`src/rtl/ld_align_unit.sv`:
```
// ld_align_unit: sequential load-data unit for the memory stage.
// Accepts a byte-addressed load (RISC-V funct3), reads one or two aligned
// words from data memory, realigns the addressed bytes and sign- or
// zero-extends them to XLEN. XLEN must be 32 or 64.
//
// Build option MISALIGNED_EN:
//   defined   - loads that straddle a word boundary are split into two reads.
//   undefined - any load whose offset is not a multiple of its size faults
//               without touching memory.
module ld_align_unit #(
    parameter int XLEN   = 32,
    parameter int ADDR_W = 32
) (
    input  logic              clk,
    input  logic              rst_n,
    input  logic              req_valid,
    output logic              req_ready,
    input  logic [ADDR_W-1:0] req_addr,
    input  logic [2:0]        req_funct3,
    output logic              mem_req_valid,
    input  logic              mem_req_ready,
    output logic [ADDR_W-1:0] mem_req_addr,
    input  logic              mem_resp_valid,
    input  logic [XLEN-1:0]   mem_resp_data,
    output logic              resp_valid,
    input  logic              resp_ready,
    output logic [XLEN-1:0]   resp_data,
    output logic              resp_fault
);

    localparam int B     = XLEN / 8;
    localparam int OFF_W = $clog2(B);
    localparam int SH_W  = $clog2(XLEN) + 1;

    typedef enum logic [2:0] {
        S_IDLE,
        S_REQ0,
        S_WAIT0,
        S_RESP
`ifdef MISALIGNED_EN
        , S_REQ1,
        S_WAIT1
`endif
    } state_e;

    // Access size in bytes: 1, 2, 4 or 8.
    function automatic logic [4:0] size_bytes(input logic [2:0] f3);
        return 5'd1 << f3[1:0];
    endfunction

    // Encodings that are never a load for this XLEN.
    function automatic logic funct3_illegal(input logic [2:0] f3);
        if (f3 == 3'b111) return 1'b1;
        if (XLEN == 32 && (f3 == 3'b011 || f3 == 3'b110)) return 1'b1;
        return 1'b0;
    endfunction

    // Shift the byte pair down to the addressed byte, then push the field to
    // the top of the word and shift it back so the extension comes for free.
    function automatic logic [XLEN-1:0] align_extend(
        input logic [2*XLEN-1:0] pair,
        input logic [OFF_W-1:0]  off,
        input logic [2:0]        f3
    );
        logic [2*XLEN-1:0] shifted;
        logic [XLEN-1:0]   top;
        logic [SH_W-1:0]   sh;
        shifted = pair >> {off, 3'b000};
        sh      = SH_W'(XLEN - (8 << f3[1:0]));
        top     = shifted[XLEN-1:0] << sh;
        if (f3[2]) return top >> sh;
        return $unsigned($signed(top) >>> sh);
    endfunction

    state_e              state_q;
    logic [OFF_W-1:0]    off_q;
    logic [2:0]          f3_q;
    logic                req_ready_q;
    logic                mem_req_valid_q;
    logic [ADDR_W-1:0]   mem_req_addr_q;
    logic                resp_valid_q;
    logic [XLEN-1:0]     resp_data_q;
    logic                resp_fault_q;

    logic [OFF_W-1:0]    req_off;
    logic                req_illegal;
    logic [2*XLEN-1:0]   resp_pair;
    logic [XLEN-1:0]     load_result;

    assign req_off = req_addr[OFF_W-1:0];

`ifdef MISALIGNED_EN
    logic [XLEN-1:0] lo_q;
    logic            crossing;

    assign req_illegal = funct3_illegal(req_funct3);
    assign crossing    = (5'(off_q) + size_bytes(f3_q)) > 5'(B);
    // The second word supplies the upper bytes of a straddling load.
    assign resp_pair   = (state_q == S_WAIT1) ? {mem_resp_data, lo_q}
                                              : {{XLEN{1'b0}}, mem_resp_data};
`else
    assign req_illegal = funct3_illegal(req_funct3)
                       | ((5'(req_off) & (size_bytes(req_funct3) - 5'd1)) != 5'd0);
    assign resp_pair   = {{XLEN{1'b0}}, mem_resp_data};
`endif

    assign load_result = align_extend(resp_pair, off_q, f3_q);

    // Load sequencer: request latch, memory reads, registered response.
    // NOTE: state is updated with non-blocking assignments so every register
    // samples the pre-edge value of every other register, regardless of order.
    always_ff @(posedge clk or negedge rst_n) begin
        if (!rst_n) begin
            state_q         <= S_IDLE;
            off_q           <= '0;
            f3_q            <= '0;
            req_ready_q     <= 1'b1;
            mem_req_valid_q <= 1'b0;
            mem_req_addr_q  <= '0;
            resp_valid_q    <= 1'b0;
            resp_data_q     <= '0;
            resp_fault_q    <= 1'b0;
`ifdef MISALIGNED_EN
            lo_q            <= '0;
`endif
        end else begin
            case (state_q)
                S_IDLE: begin
                    if (req_valid) begin
                        off_q       <= req_off;
                        f3_q        <= req_funct3;
                        req_ready_q <= 1'b0;
                        if (req_illegal) begin
                            state_q      <= S_RESP;
                            resp_valid_q <= 1'b1;
                            resp_fault_q <= 1'b1;
                            resp_data_q  <= '0;
                        end else begin
                            state_q         <= S_REQ0;
                            mem_req_valid_q <= 1'b1;
                            mem_req_addr_q  <= {req_addr[ADDR_W-1:OFF_W], {OFF_W{1'b0}}};
                        end
                    end
                end
                S_REQ0: begin
                    if (mem_req_ready) begin
                        mem_req_valid_q <= 1'b0;
                        state_q         <= S_WAIT0;
                    end
                end
                S_WAIT0: begin
                    if (mem_resp_valid) begin
`ifdef MISALIGNED_EN
                        lo_q <= mem_resp_data;
                        if (crossing) begin
                            state_q         <= S_REQ1;
                            mem_req_valid_q <= 1'b1;
                            mem_req_addr_q  <= mem_req_addr_q + ADDR_W'(B);
                        end else begin
                            state_q      <= S_RESP;
                            resp_valid_q <= 1'b1;
                            resp_fault_q <= 1'b0;
                            resp_data_q  <= load_result;
                        end
`else
                        state_q      <= S_RESP;
                        resp_valid_q <= 1'b1;
                        resp_fault_q <= 1'b0;
                        resp_data_q  <= load_result;
`endif
                    end
                end
`ifdef MISALIGNED_EN
                S_REQ1: begin
                    if (mem_req_ready) begin
                        mem_req_valid_q <= 1'b0;
                        state_q         <= S_WAIT1;
                    end
                end
                S_WAIT1: begin
                    if (mem_resp_valid) begin
                        state_q      <= S_RESP;
                        resp_valid_q <= 1'b1;
                        resp_fault_q <= 1'b0;
                        resp_data_q  <= load_result;
                    end
                end
`endif
                S_RESP: begin
                    if (resp_ready) begin
                        state_q      <= S_IDLE;
                        resp_valid_q <= 1'b0;
                        req_ready_q  <= 1'b1;
                    end
                end
                default: begin
                    state_q         <= S_IDLE;
                    req_ready_q     <= 1'b1;
                    mem_req_valid_q <= 1'b0;
                    resp_valid_q    <= 1'b0;
                end
            endcase
        end
    end

    assign req_ready     = req_ready_q;
    assign mem_req_valid = mem_req_valid_q;
    assign mem_req_addr  = mem_req_addr_q;
    assign resp_valid    = resp_valid_q;
    assign resp_data     = resp_data_q;
    assign resp_fault    = resp_fault_q;

endmodule

```
`config.mk`:
```
export PLATFORM = asap7
export DESIGN_NAME = ld_align_unit
export DESIGN_NICKNAME = d
export VERILOG_FILES = /design/src/rtl/ld_align_unit.sv
export SDC_FILE = /design/constraint.sdc
export NUM_CORES = 1
export LEC_CHECK = 0
export BUFFER_PORTS_ARGS = -buffer_cell BUFx2_ASAP7_75t_R
export CORE_UTILIZATION = 54
export CORNER = WC
export CTS_BUF_LIST = BUFx4_ASAP7_75t_R BUFx8_ASAP7_75t_R
export CTS_CLUSTER_DIAMETER = 50
export DETAILED_ROUTE_END_ITERATION = 10
export HOLD_SLACK_MARGIN = 6.0
export PLACE_DENSITY = 0.84
export SETUP_SLACK_MARGIN = 15.0
export SLEW_MARGIN = 30
export SYNTH_ARGS = -nofsm -noshare
export SYNTH_HDL_FRONTEND = slang
export SYNTH_SLANG_ARGS = --single-unit
```
`constraint.sdc`:
```
# times in ps, capacitances in fF
create_clock -name clk -period 440 [get_ports clk]
set_input_delay 88 -clock clk [delete_from_list [all_inputs] [get_ports clk]]
set_output_delay 88 -clock clk [all_outputs]
set_load 5 [all_outputs]
```
=== Yosys cells after proc, flatten, opt, wreduce, memory -nomap -nowiden ===
Cells that the tools add are included.

* Bits in registers: 74
* Input bits: 73
* Output and inout port bits: 68
* Word-level logic and storage cells: 82

* $add $sub $neg: 2
* Eq/ne operators: 12
* Shift-type cells: 6
* Muxes and demuxes: 34
* Bitwise operators: 6
* Reduce and logical (&&, ||, !) cells: 13

{| class="wikitable"
|+ Operators with widths
! kind !! count
|-
| $mux 32 || 5
|-
| $pmux 32 s2 || 1
|-
| $shl 32x6->32 || 1
|-
| $shr 32x5->32 || 1
|-
| $shr 32x6->32 || 1
|-
| $sshr 32x6->32 || 1
|-
| $mux 1 || 18
|-
| $mux 3 || 4
|-
| $ne 2x2->1 const B || 6
|-
| $pmux 3 s4 || 1
|-
| $reduce_and 4->1 || 3
|-
| $eq 3x2->1 const B || 3
|-
| $eq 3x3->1 const B || 2
|-
| $pmux 1 s3 || 2
|-
| $reduce_and 3->1 || 2
|-
| $shl 4x2->6 const A || 1
|-
| $sub 6x6->6 const A || 1
|-
| $and 2x5->5 || 1
|-
| $reduce_and 5->1 || 1
|-
| $reduce_bool 5->1 || 1
|-
| $shl 1x2->5 const A || 1
|-
| $sub 5x1->5 const B || 1
|-
| $not 1->1 || 4
|-
| $pmux 1 s4 || 1
|-
| 9 further kinds || 10
|}

=== Depth between registers and ports, before layout ===
Gate-level depths: netlist (run 1).

* Depth in word-level cells: 10
* Mapped depth: 7
* Depth with buffers taken out: 5

=== Least setup slack after synthesis (run 1) ===
Ideal clock, no wire load.

* Kind: reg2reg
* From: register state_q[0]
* To: register resp_data_q[0] (netlist: resp_data[0])
* Setup time: 35.0 ps
* Data arrival time: 362.1 ps
* Data required time: 405.0 ps
* Setup slack: 42.9 ps
* Cell stages (with the launch flop): 7
* Buffers on the path: 1
* Period minus slack after synthesis: 397.1 ps
* Cells stage by stage: DFFASRHQNx1 > AND3x4 > AND3x1 > OR2x2 > BUFx3 > AND4x1 > AO21x1

* Longest elaborated chain between the ends: 3
* Elaborated cells between the ends (all ways): 8
* Classes of those cells: eq/ne: 4; mux: 1; reduce/logical: 3

{| class="wikitable"
|+ RTL lines
! element !! line !! source
|-
| start, declared || 75 || <nowiki>state_e state_q;</nowiki>
|-
| start signal, assigned || 114 || <nowiki>state_q <= S_IDLE;</nowiki>
|-
| start signal, assigned || 134 || <nowiki>state_q <= S_RESP;</nowiki>
|-
| start signal, assigned || 139 || <nowiki>state_q <= S_REQ0;</nowiki>
|-
| $eq 3x2->1 / $logic_not 3->1 (equally long branches) || 127 || <nowiki>case (state_q)</nowiki>
|-
| $ne 2x2->1 (no source line) / $reduce_bool 2->1 (equally long branches) || n/a ||
|-
| $reduce_and 4->1 (no source line) || n/a ||
|-
| end signal, assigned || 169 || <nowiki>resp_data_q <= load_result;</nowiki>
|-
| end, declared || 82 || <nowiki>logic [XLEN-1:0] resp_data_q;</nowiki>
|}

Parallel ways exist; a longest one is shown, timed or not.
A chain may end at the register's enable or synchronous reset.

=== Final worst setup path (run 1) ===
* From: register off_q[0]
* To: register resp_data_q[21] (netlist: resp_data[21])

* Longest elaborated chain between the ends: 7
* Elaborated cells between the ends (all ways): 8
* Classes of those cells: shift: 4; mux: 4

{| class="wikitable"
|+ RTL lines
! element !! line !! source
|-
| start, declared || 76 || <nowiki>logic [OFF_W-1:0] off_q;</nowiki>
|-
| start signal, assigned || 130 || <nowiki>off_q <= req_off;</nowiki>
|-
| $shr 32x5->32 * || 68 || <nowiki>shifted = pair >> {off, 3'b000};</nowiki>
|-
| $shl 32x6->32 * || 70 || <nowiki>top = shifted[XLEN-1:0] << sh;</nowiki>
|-
| $shr 32x6->32 || 71 || <nowiki>if (f3[2]) return top >> sh;</nowiki>
|-
| $mux 32 || 71 ||
|-
| $mux 32 * || 72 || <nowiki>return $unsigned($signed(top) >>> sh);</nowiki>
|-
| $mux 32 * || 152 || <nowiki>if (mem_resp_valid) begin</nowiki>
|-
| $pmux 32 s2 * || 127 ||
|}

Every way passes the cells marked *; elsewhere a longest branch is shown, timed or not. The select of a mux whose other input is x is not followed.

==> impl_metrics.xml, run 1 <==
<?xml version="1.0" encoding="UTF-8"?>
<metrics>
  <group name="clocking">
    <metric name="cts_tree" unit="">done</metric>
    <metric name="clock_tree.htree_level_count" unit="">3</metric>
    <metric name="clock-root-buffer" unit="">BUFx4</metric>
    <metric name="clock_tree.buffer_depth" unit="">2</metric>
    <metric name="cts_buffers" unit="">9</metric>
    <metric name="clk_transition_reported_paths" unit="ps">32</metric>
    <metric name="cts_resized" unit="">0</metric>
    <metric name="clock_sink_count" unit="">73</metric>
    <metric name="clock_latency_of_the_later_clocked_register_in_the_worst_skew_pair" unit="ps">89</metric>
  </group>
  <group name="setup_path">
    <metric name="path_class" unit="">reg -&gt; reg</metric>
    <metric name="crit_fanout" unit="">17</metric>
    <metric name="path_cells" unit="">BUFx6f &gt; INVx2 &gt; AO21x1 &gt; AO211x2 &gt; AND5x2 &gt; AO221x2</metric>
    <metric name="cp-end-kind" unit="">register</metric>
    <metric name="r2r_end" unit="">resp_data[21]</metric>
    <metric name="cp_slowest_stage_delay" unit="ps">99</metric>
    <metric name="critical_path.startpoint_type" unit="">register</metric>
    <metric name="ff2ff_path_depth" unit="">6</metric>
    <metric name="reg2reg_from" unit="">off_q[0]</metric>
    <metric name="r2r_setup_slack" unit="ps">20</metric>
    <metric name="arrival" unit="ps">481</metric>
    <metric name="cpMaxStageDelayCell" unit="">DFFASRHQNx1</metric>
    <metric name="critical_path_rt" unit="ps">501</metric>
  </group>
  <group name="synthesis">
    <metric name="cell_count_after_synthesis" unit="">423</metric>
    <metric name="synth.cells.most_frequent" unit="">INVx1 (85), AO21x1 (80), DFFASRHQNx1 (73)</metric>
    <metric name="syn-cell-area" unit="um2">57.7</metric>
    <metric name="ys_dominant_reg_cell" unit="">DFFASRHQNx1</metric>
    <metric name="seq_area_frac_synth" unit="%">48.0</metric>
    <metric name="synthMostInstantiatedCell" unit="">INVx1</metric>
    <metric name="yosys.cell_types.count" unit="">36</metric>
    <metric name="syn_area_per_cell" unit="um2">0.136</metric>
    <metric name="synthTopCellsByArea" unit="">DFFASRHQNx1 (48%), AO21x1 (12%), INVx1 (6.4%), AND3x1 (5.3%), OA211x2 (3.2%)</metric>
    <metric name="synth_top_cell_by_area" unit="">DFFASRHQNx1</metric>
    <metric name="async_reset_ff_share" unit="%">100</metric>
    <metric name="synth_warnings" unit="">1</metric>
    <metric name="yosysTopAreaCellShare" unit="%">48.0</metric>
    <metric name="synth_seq_cells" unit="">73</metric>
  </group>
  <group name="worst_hold_path">
    <metric name="class_of_the_worst_hold_path" unit="">in -&gt; reg</metric>
    <metric name="hold_depth" unit="">2</metric>
    <metric name="whs_endpoint" unit="">f3_q[2]</metric>
    <metric name="hp-start" unit="">req_funct3[2]</metric>
  </group>
  <group name="power">
    <metric name="report.power.total" unit="uW">924</metric>
    <metric name="power.density" unit="mW/mm2">12500</metric>
    <metric name="power_frac_clock" unit="%">9.6</metric>
    <metric name="internal_pwr_total" unit="uW">529</metric>
    <metric name="p_comb_share" unit="%">60.9</metric>
    <metric name="p_switching" unit="uW">395</metric>
    <metric name="sw_frac_of_total" unit="%">42.7</metric>
    <metric name="power.sequential.fraction" unit="%">29.5</metric>
    <metric name="power.static_leakage" unit="uW">0.700</metric>
    <metric name="ir_drop" unit="mV">5.30</metric>
  </group>
  <group name="floorplan">
    <metric name="fp-row-count" unit="">37</metric>
    <metric name="die_area" unit="um2">152</metric>
    <metric name="die_h" unit="um">12.3</metric>
    <metric name="ios" unit="">141</metric>
    <metric name="die_width" unit="um">12.3</metric>
    <metric name="start_util" unit="%">56.3</metric>
    <metric name="coreArea" unit="um2">102</metric>
  </group>
  <group name="global_routing">
    <metric name="grt-ovfl-total" unit="">0</metric>
    <metric name="grt_pass1_vias" unit="">4530</metric>
    <metric name="grt_util_all_layers" unit="%">11.2</metric>
    <metric name="grt_pass1_wl" unit="mm">2.16</metric>
    <metric name="maximum_number_of_pins_on_one_net_before_global_route_repair" unit="">42</metric>
  </group>
  <group name="timing">
    <metric name="hold_slack" unit="ps">27.4</metric>
    <metric name="final.period_utilization" unit="%">95.5</metric>
    <metric name="clock_skew" unit="ps">6.25</metric>
    <metric name="unrepaired_setup_endpoints_after_global_routing" unit="">no</metric>
    <metric name="setup-tns-final" unit="ps">0</metric>
    <metric name="maxSlewHeadroom" unit="%">60.1</metric>
    <metric name="post-route-min-period" unit="ps">420</metric>
    <metric name="fmax" unit="MHz">2380</metric>
    <metric name="timing_hold_violations_final" unit="">0</metric>
    <metric name="timing.final.max_slew_violations" unit="">0</metric>
    <metric name="finalSetupViolCount" unit="">0</metric>
    <metric name="worst_pin_slew" unit="ps">128</metric>
  </group>
  <group name="routing">
    <metric name="avgRoutedWirePerCell" unit="um">1.92</metric>
    <metric name="dr_total_vias" unit="">4720</metric>
    <metric name="final_antenna_net_count" unit="">0</metric>
    <metric name="detail_route.first_pass.iterations" unit="">4</metric>
    <metric name="route.final.wire_length" unit="mm">1.38</metric>
    <metric name="drt-initial-drc-count" unit="">151</metric>
    <metric name="route.detailed.vias_per_inst" unit="">6.60</metric>
    <metric name="route.detailed.drc" unit="">0</metric>
  </group>
  <group name="finish">
    <metric name="nets" unit="">712</metric>
    <metric name="fillers" unit="">558</metric>
    <metric name="synthToLayoutAreaGrowth" unit="%">28.3</metric>
    <metric name="drive_above_1_share" unit="%">38.1</metric>
    <metric name="finalInstanceArea" unit="um2">74.1</metric>
    <metric name="number_of_diodes" unit="">0</metric>
  </group>
  <group name="placed_design">
    <metric name="globalplace.congestion" unit="">0.552</metric>
    <metric name="buffer_ports.inserted" unit="">138</metric>
    <metric name="place.detailed.hpwl" unit="mm">1.06</metric>
    <metric name="postPlaceCellArea" unit="um2">72.3</metric>
  </group>
  <group name="job">
    <metric name="maxCapViolations" unit="">0</metric>
  </group>
  <group name="run_status">
    <metric name="status" unit="">finished clean</metric>
  </group>
</metrics>
logic make-up after synthesis:
logic type / Yosys count / synth area share [%]
AND/OR/NAND/NOR: 96 / 15.7
XOR/XNOR: 2 / 0.556
buffers and inverters: 117 / 11.1
other: 2 / 0.152
AO/OA/AOI/OAI: 133 / 24.6
flip-flops: 73 / 48.0
layer usage:
| layer | vias to the layer above | track usage, % | wire (um) |
|---|---|---|---|
| M1 | 1761 | - | - |
| M2 | 2446 | 24.0 | 433 |
| M3 | 405 | 22.5 | 658 |
| M4 | 108 | 3.02 | 160 |
| M5 | 0 | 5.55 | 121 |
| M6 | 0 | 0 | 0 |
| M7 | - | 0 | 0 |
power groups by stage:
stage	combinational (uW)	clock, uW	sequential [uW]
global placement	544	0	280
floorplan	439	0	274
CTS	563	89.4	273
finish	563	88.7	273
detailed placement	550	0	281
global route	587	94.3	276
state kept, by name, summed over array words and instances (netlist names):
signal / cells
f3_q: 3
off_q: 2
resp_valid: 1
resp_fault: 1
mem_req_valid: 1
req_ready: 1
mem_req_addr: 30
resp_data: 32
state_q: 2
layout by cell type, fill, tap and decap left out, types with 10 or more instances in the layout:
master,instances
BUFx2,152
INVx1,85
AO21x1,80
DFFASRHQNx1,73
TIEHIx1,73
AND3x1,35
AND2x2,17
OA211x2,16
NAND2x1,12
BUFx4,11
OR2x2,10
AO221x2,10
repair_timing:
action                                 CTS  global route
endpoints found under the hold margin    0             2
hold buffers                             0             1
setup buffers                            4             0
setup endpoints to repair               61             0
stage by stage:
step	utilization (%)	worst slack (ps)	std cells
finish	72.3	19.7	715
floorplan	-	42.9	496
global placement	70.5	10.4	697
CTS	72.2	30.4	714
global route	72.3	15.9	715
detailed placement	70.5	1.53	697
worst max path at each step:
stage	startpoint	to	slack [ps]	cells past startpoint
6_report	off_q[0]	resp_data[21]	20	6
5_1_grt	off_q[0]	resp_data[30]	16	6
4_1_cts	state_q[1]	resp_data[29]	30	5
3_5_place_dp	off_q[0]	resp_data[29]	2	5
3_3_place_gp	off_q[0]	resp_data[16]	10	5
2_1_floorplan	state_q[0]	resp_data[0]	43	6
critical path: cells and delay by family (launching register included):
family                 cells  cell delay, ps
AOI/OAI and AO/OA          3             134
DFF                        1              99
and+or+nand+nor            1              93
buffers and inverters      2              61
cell type report:
cell class | instances | area [um2] | area share (%)
inverter | 87 | 3.85 | 5.20
sequential | 73 | 27.7 | 37.4
tie | 75 | 3.28 | 4.43
tap | 74 | 2.16 | 2.91
timing repair buffer | 162 | 12.2 | 16.5
clock inverter | 1 | 0.0583 | 0.0787
clock buffer | 12 | 1.30 | 1.75
multi-input combinational | 231 | 23.6 | 31.8
No activity file was read; power rests on OpenSTA's default activity.
==> run 2, diff against run 1 <==
clock period = 410 ps   (was 440 ps; I/O delays follow)
==> run 2 against run 1 <==
  * Sequential share of layout area fell by 0.65 points
  * Wire length fell by 1.3%
  * Worst hold slack got worse by 12 ps
  * Clock-buffer cell count fell by 2
  * Non-clock buffer count rose by 2
  * Clock power rose by 18%
  * Combinational power rose by 8.0%
  * Critical endpoint is now resp_data[24]
  * Highest routed layer unchanged
==> impl_metrics.xml, run 2 (synthesized netlist as in run 1, its figures left out) <==
<?xml version="1.0" encoding="UTF-8"?>
<metrics>
  <group name="setup_path">
    <metric name="critical_path_rt" unit="ps">475</metric>
    <metric name="arrival" unit="ps">458</metric>
    <metric name="critical_path.startpoint_type" unit="">register</metric>
    <metric name="crit_fanout" unit="">9</metric>
    <metric name="cp-end-kind" unit="">register</metric>
    <metric name="cp_slowest_stage_delay" unit="ps">97</metric>
    <metric name="path_class" unit="">reg -&gt; reg</metric>
    <metric name="cpMaxStageDelayCell" unit="">DFFASRHQNx1</metric>
    <metric name="path_cells" unit="">BUFx6f &gt; INVx2 &gt; AO21x1 &gt; AO211x2 &gt; AND5x2 &gt; AO221x1</metric>
  </group>
  <group name="timing">
    <metric name="final.period_utilization" unit="%">95.8</metric>
    <metric name="timing_hold_violations_final" unit="">0</metric>
    <metric name="maxSlewHeadroom" unit="%">46.4</metric>
    <metric name="clock_skew" unit="ps">7.11</metric>
    <metric name="worst_pin_slew" unit="ps">172</metric>
    <metric name="unrepaired_setup_endpoints_after_global_routing" unit="">yes</metric>
    <metric name="post-route-min-period" unit="ps">393</metric>
    <metric name="setup-tns-final" unit="ps">0</metric>
    <metric name="finalSetupViolCount" unit="">0</metric>
    <metric name="fmax" unit="MHz">2550</metric>
    <metric name="setup_ws" unit="ps">17.1</metric>
    <metric name="timing.final.max_slew_violations" unit="">0</metric>
  </group>
  <group name="finish">
    <metric name="layout.cells.most_common" unit="">BUFx2</metric>
    <metric name="drive_above_1_share" unit="%">39.0</metric>
    <metric name="nets" unit="">716</metric>
    <metric name="final_cell_mix" unit="">BUFx2 (152), INVx1 (85), AO21x1 (80)</metric>
    <metric name="synthToLayoutAreaGrowth" unit="%">30.6</metric>
    <metric name="finalInstanceArea" unit="um2">75.4</metric>
    <metric name="finalCoreUtilization" unit="%">73.5</metric>
    <metric name="largest_reg_flops" unit="">32</metric>
    <metric name="number_of_diodes" unit="">0</metric>
  </group>
  <group name="routing">
    <metric name="dr_total_vias" unit="">4741</metric>
    <metric name="route.detailed.vias_per_inst" unit="">6.57</metric>
    <metric name="final_antenna_net_count" unit="">0</metric>
    <metric name="drt-initial-drc-count" unit="">113</metric>
    <metric name="route.final.wire_length" unit="mm">1.36</metric>
    <metric name="avgRoutedWirePerCell" unit="um">1.88</metric>
    <metric name="detail_route.first_pass.iterations" unit="">4</metric>
    <metric name="route.detailed.drc" unit="">0</metric>
  </group>
  <group name="floorplan">
    <metric name="start_util" unit="%">56.3</metric>
    <metric name="fp-row-count" unit="">37</metric>
    <metric name="ios" unit="">141</metric>
    <metric name="die_area" unit="um2">152</metric>
    <metric name="coreArea" unit="um2">102</metric>
    <metric name="die_h" unit="um">12.3</metric>
    <metric name="die_width" unit="um">12.3</metric>
  </group>
  <group name="global_routing">
    <metric name="grt_util_all_layers" unit="%">11.0</metric>
    <metric name="maximum_number_of_pins_on_one_net_before_global_route_repair" unit="">36</metric>
    <metric name="grt_pass1_wl" unit="mm">2.14</metric>
    <metric name="grt-ovfl-total" unit="">0</metric>
    <metric name="grt_pass1_vias" unit="">4665</metric>
  </group>
  <group name="power">
    <metric name="p_comb_share" unit="%">60.1</metric>
    <metric name="p_switching" unit="uW">440</metric>
    <metric name="power.density" unit="mW/mm2">13400</metric>
    <metric name="power_frac_clock" unit="%">10.4</metric>
    <metric name="ir_drop" unit="mV">5.33</metric>
    <metric name="sw_frac_of_total" unit="%">43.5</metric>
    <metric name="power.sequential.fraction" unit="%">29.5</metric>
    <metric name="report.power.total" unit="uW">1010</metric>
    <metric name="internal_pwr_total" unit="uW">571</metric>
    <metric name="power.static_leakage" unit="uW">0.721</metric>
  </group>
  <group name="clocking">
    <metric name="cts_buffers" unit="">9</metric>
    <metric name="clock_sink_count" unit="">73</metric>
    <metric name="clock_tree.buffer_depth" unit="">2</metric>
    <metric name="clock_latency_of_the_later_clocked_register_in_the_worst_skew_pair" unit="ps">93</metric>
    <metric name="clock_tree.htree_level_count" unit="">3</metric>
    <metric name="clk_transition_reported_paths" unit="ps">39</metric>
    <metric name="cts_tree" unit="">done</metric>
    <metric name="clock-root-buffer" unit="">BUFx4</metric>
  </group>
  <group name="run_status">
    <metric name="status" unit="">finished clean</metric>
  </group>
  <group name="worst_hold_path">
    <metric name="class_of_the_worst_hold_path" unit="">in -&gt; reg</metric>
  </group>
  <group name="placed_design">
    <metric name="dp_worst_setup_slack" unit="ps">-23.5</metric>
    <metric name="buffer_ports.inserted" unit="">138</metric>
    <metric name="place.detailed.hpwl" unit="mm">1.04</metric>
    <metric name="globalplace.congestion" unit="">0.549</metric>
    <metric name="postPlaceCellArea" unit="um2">72.5</metric>
  </group>
  <group name="job">
    <metric name="maxCapViolations" unit="">0</metric>
  </group>
</metrics>
[run 2: changes by cell type in the layout (fill, tap and decap cells not counted), moves of 2 or more]
cell,change
INVx4,+3
BUFx6f,+3
INVx3,+2
BUFx4,-2
AND5x2,+2
BUFx5,-2
[run 2: power groups by stage]
stage          clock network, uW  registers [uW]  logic, uW
6_report                     105             299        608
5_1_grt                      111             302        634
4_1_cts                      105             298        601
3_5_place_dp                   0             304        587
3_3_place_gp                   0             302        580
2_1_floorplan                  0             294        471
[run 2: final timing paths]
| check | endpoint | from | slack, ps | depth (start not counted) |
|---|---|---|---|---|
| max in group asynchronous | resp_data[26] | rst_n | 242 | 3 |
| min in group asynchronous | resp_data[3] | rst_n | 28 | 2 |
| hold / removal | f3_q[2] | req_funct3[2] | 15 | 2 |
| setup / recovery | resp_data[24] | off_q[0] | 17 | 6 |
| hold reg to reg | mem_req_valid | mem_req_valid | 85 | 1 |
| setup reg to reg | resp_data[24] | off_q[0] | 17 | 6 |
[run 2: stage by stage]
stage	std cells	hold WS (ps)
5_1_grt	722	9.83
3_3_place_gp	699	83.5
2_1_floorplan	496	39.2
3_5_place_dp	699	86.8
4_1_cts	720	14.8
6_report	722	15.3
[run 2: per-layer routing]
layer | routed length (um) | track usage [%] | part of all wire, % | vias to the layer above
M1 | - | - | - | 1780
M2 | 417 | 22.8 | 31 | 2460
M3 | 652 | 22.2 | 48 | 385
M4 | 168 | 3.49 | 12 | 116
M5 | 118 | 6.01 | 8.7 | 0
M6 | 0 | 0 | 0 | 0
M7 | 0 | 0 | 0 | -
[run 2: timing repair]
action                                  4_1_cts  5_1_grt
hold buffers                                  1        0
gates resized for setup                       4        6
cloned                                        1        1
endpoints found under the setup margin       32       30
endpoints found under the hold margin         1        0
setup buffers                                 3        1
pin swaps                                     0        2
[run 2: layout make-up]
| class | count | area (um2) |
|---|---|---|
| well taps | 74 | 2.16 |
| repair buffers | 164 | 12.5 |
| tie cells | 75 | 3.28 |
| inverters | 87 | 3.85 |
| fillers | 537 | 27.1 |
| clock inverters | 6 | 0.510 |
| flip-flops and latches | 73 | 27.7 |
| clock buffers | 10 | 1.09 |
| multi-input cells | 233 | 24.3 |
[run 2: critical path: cells and delay by family, from the launching register on]
family / cells / cell delay, ps
buffers and inverters: 2 / 61
AO/OA/AOI/OAI: 3 / 130
flip-flops: 1 / 97
AND/OR/NAND/NOR: 1 / 75
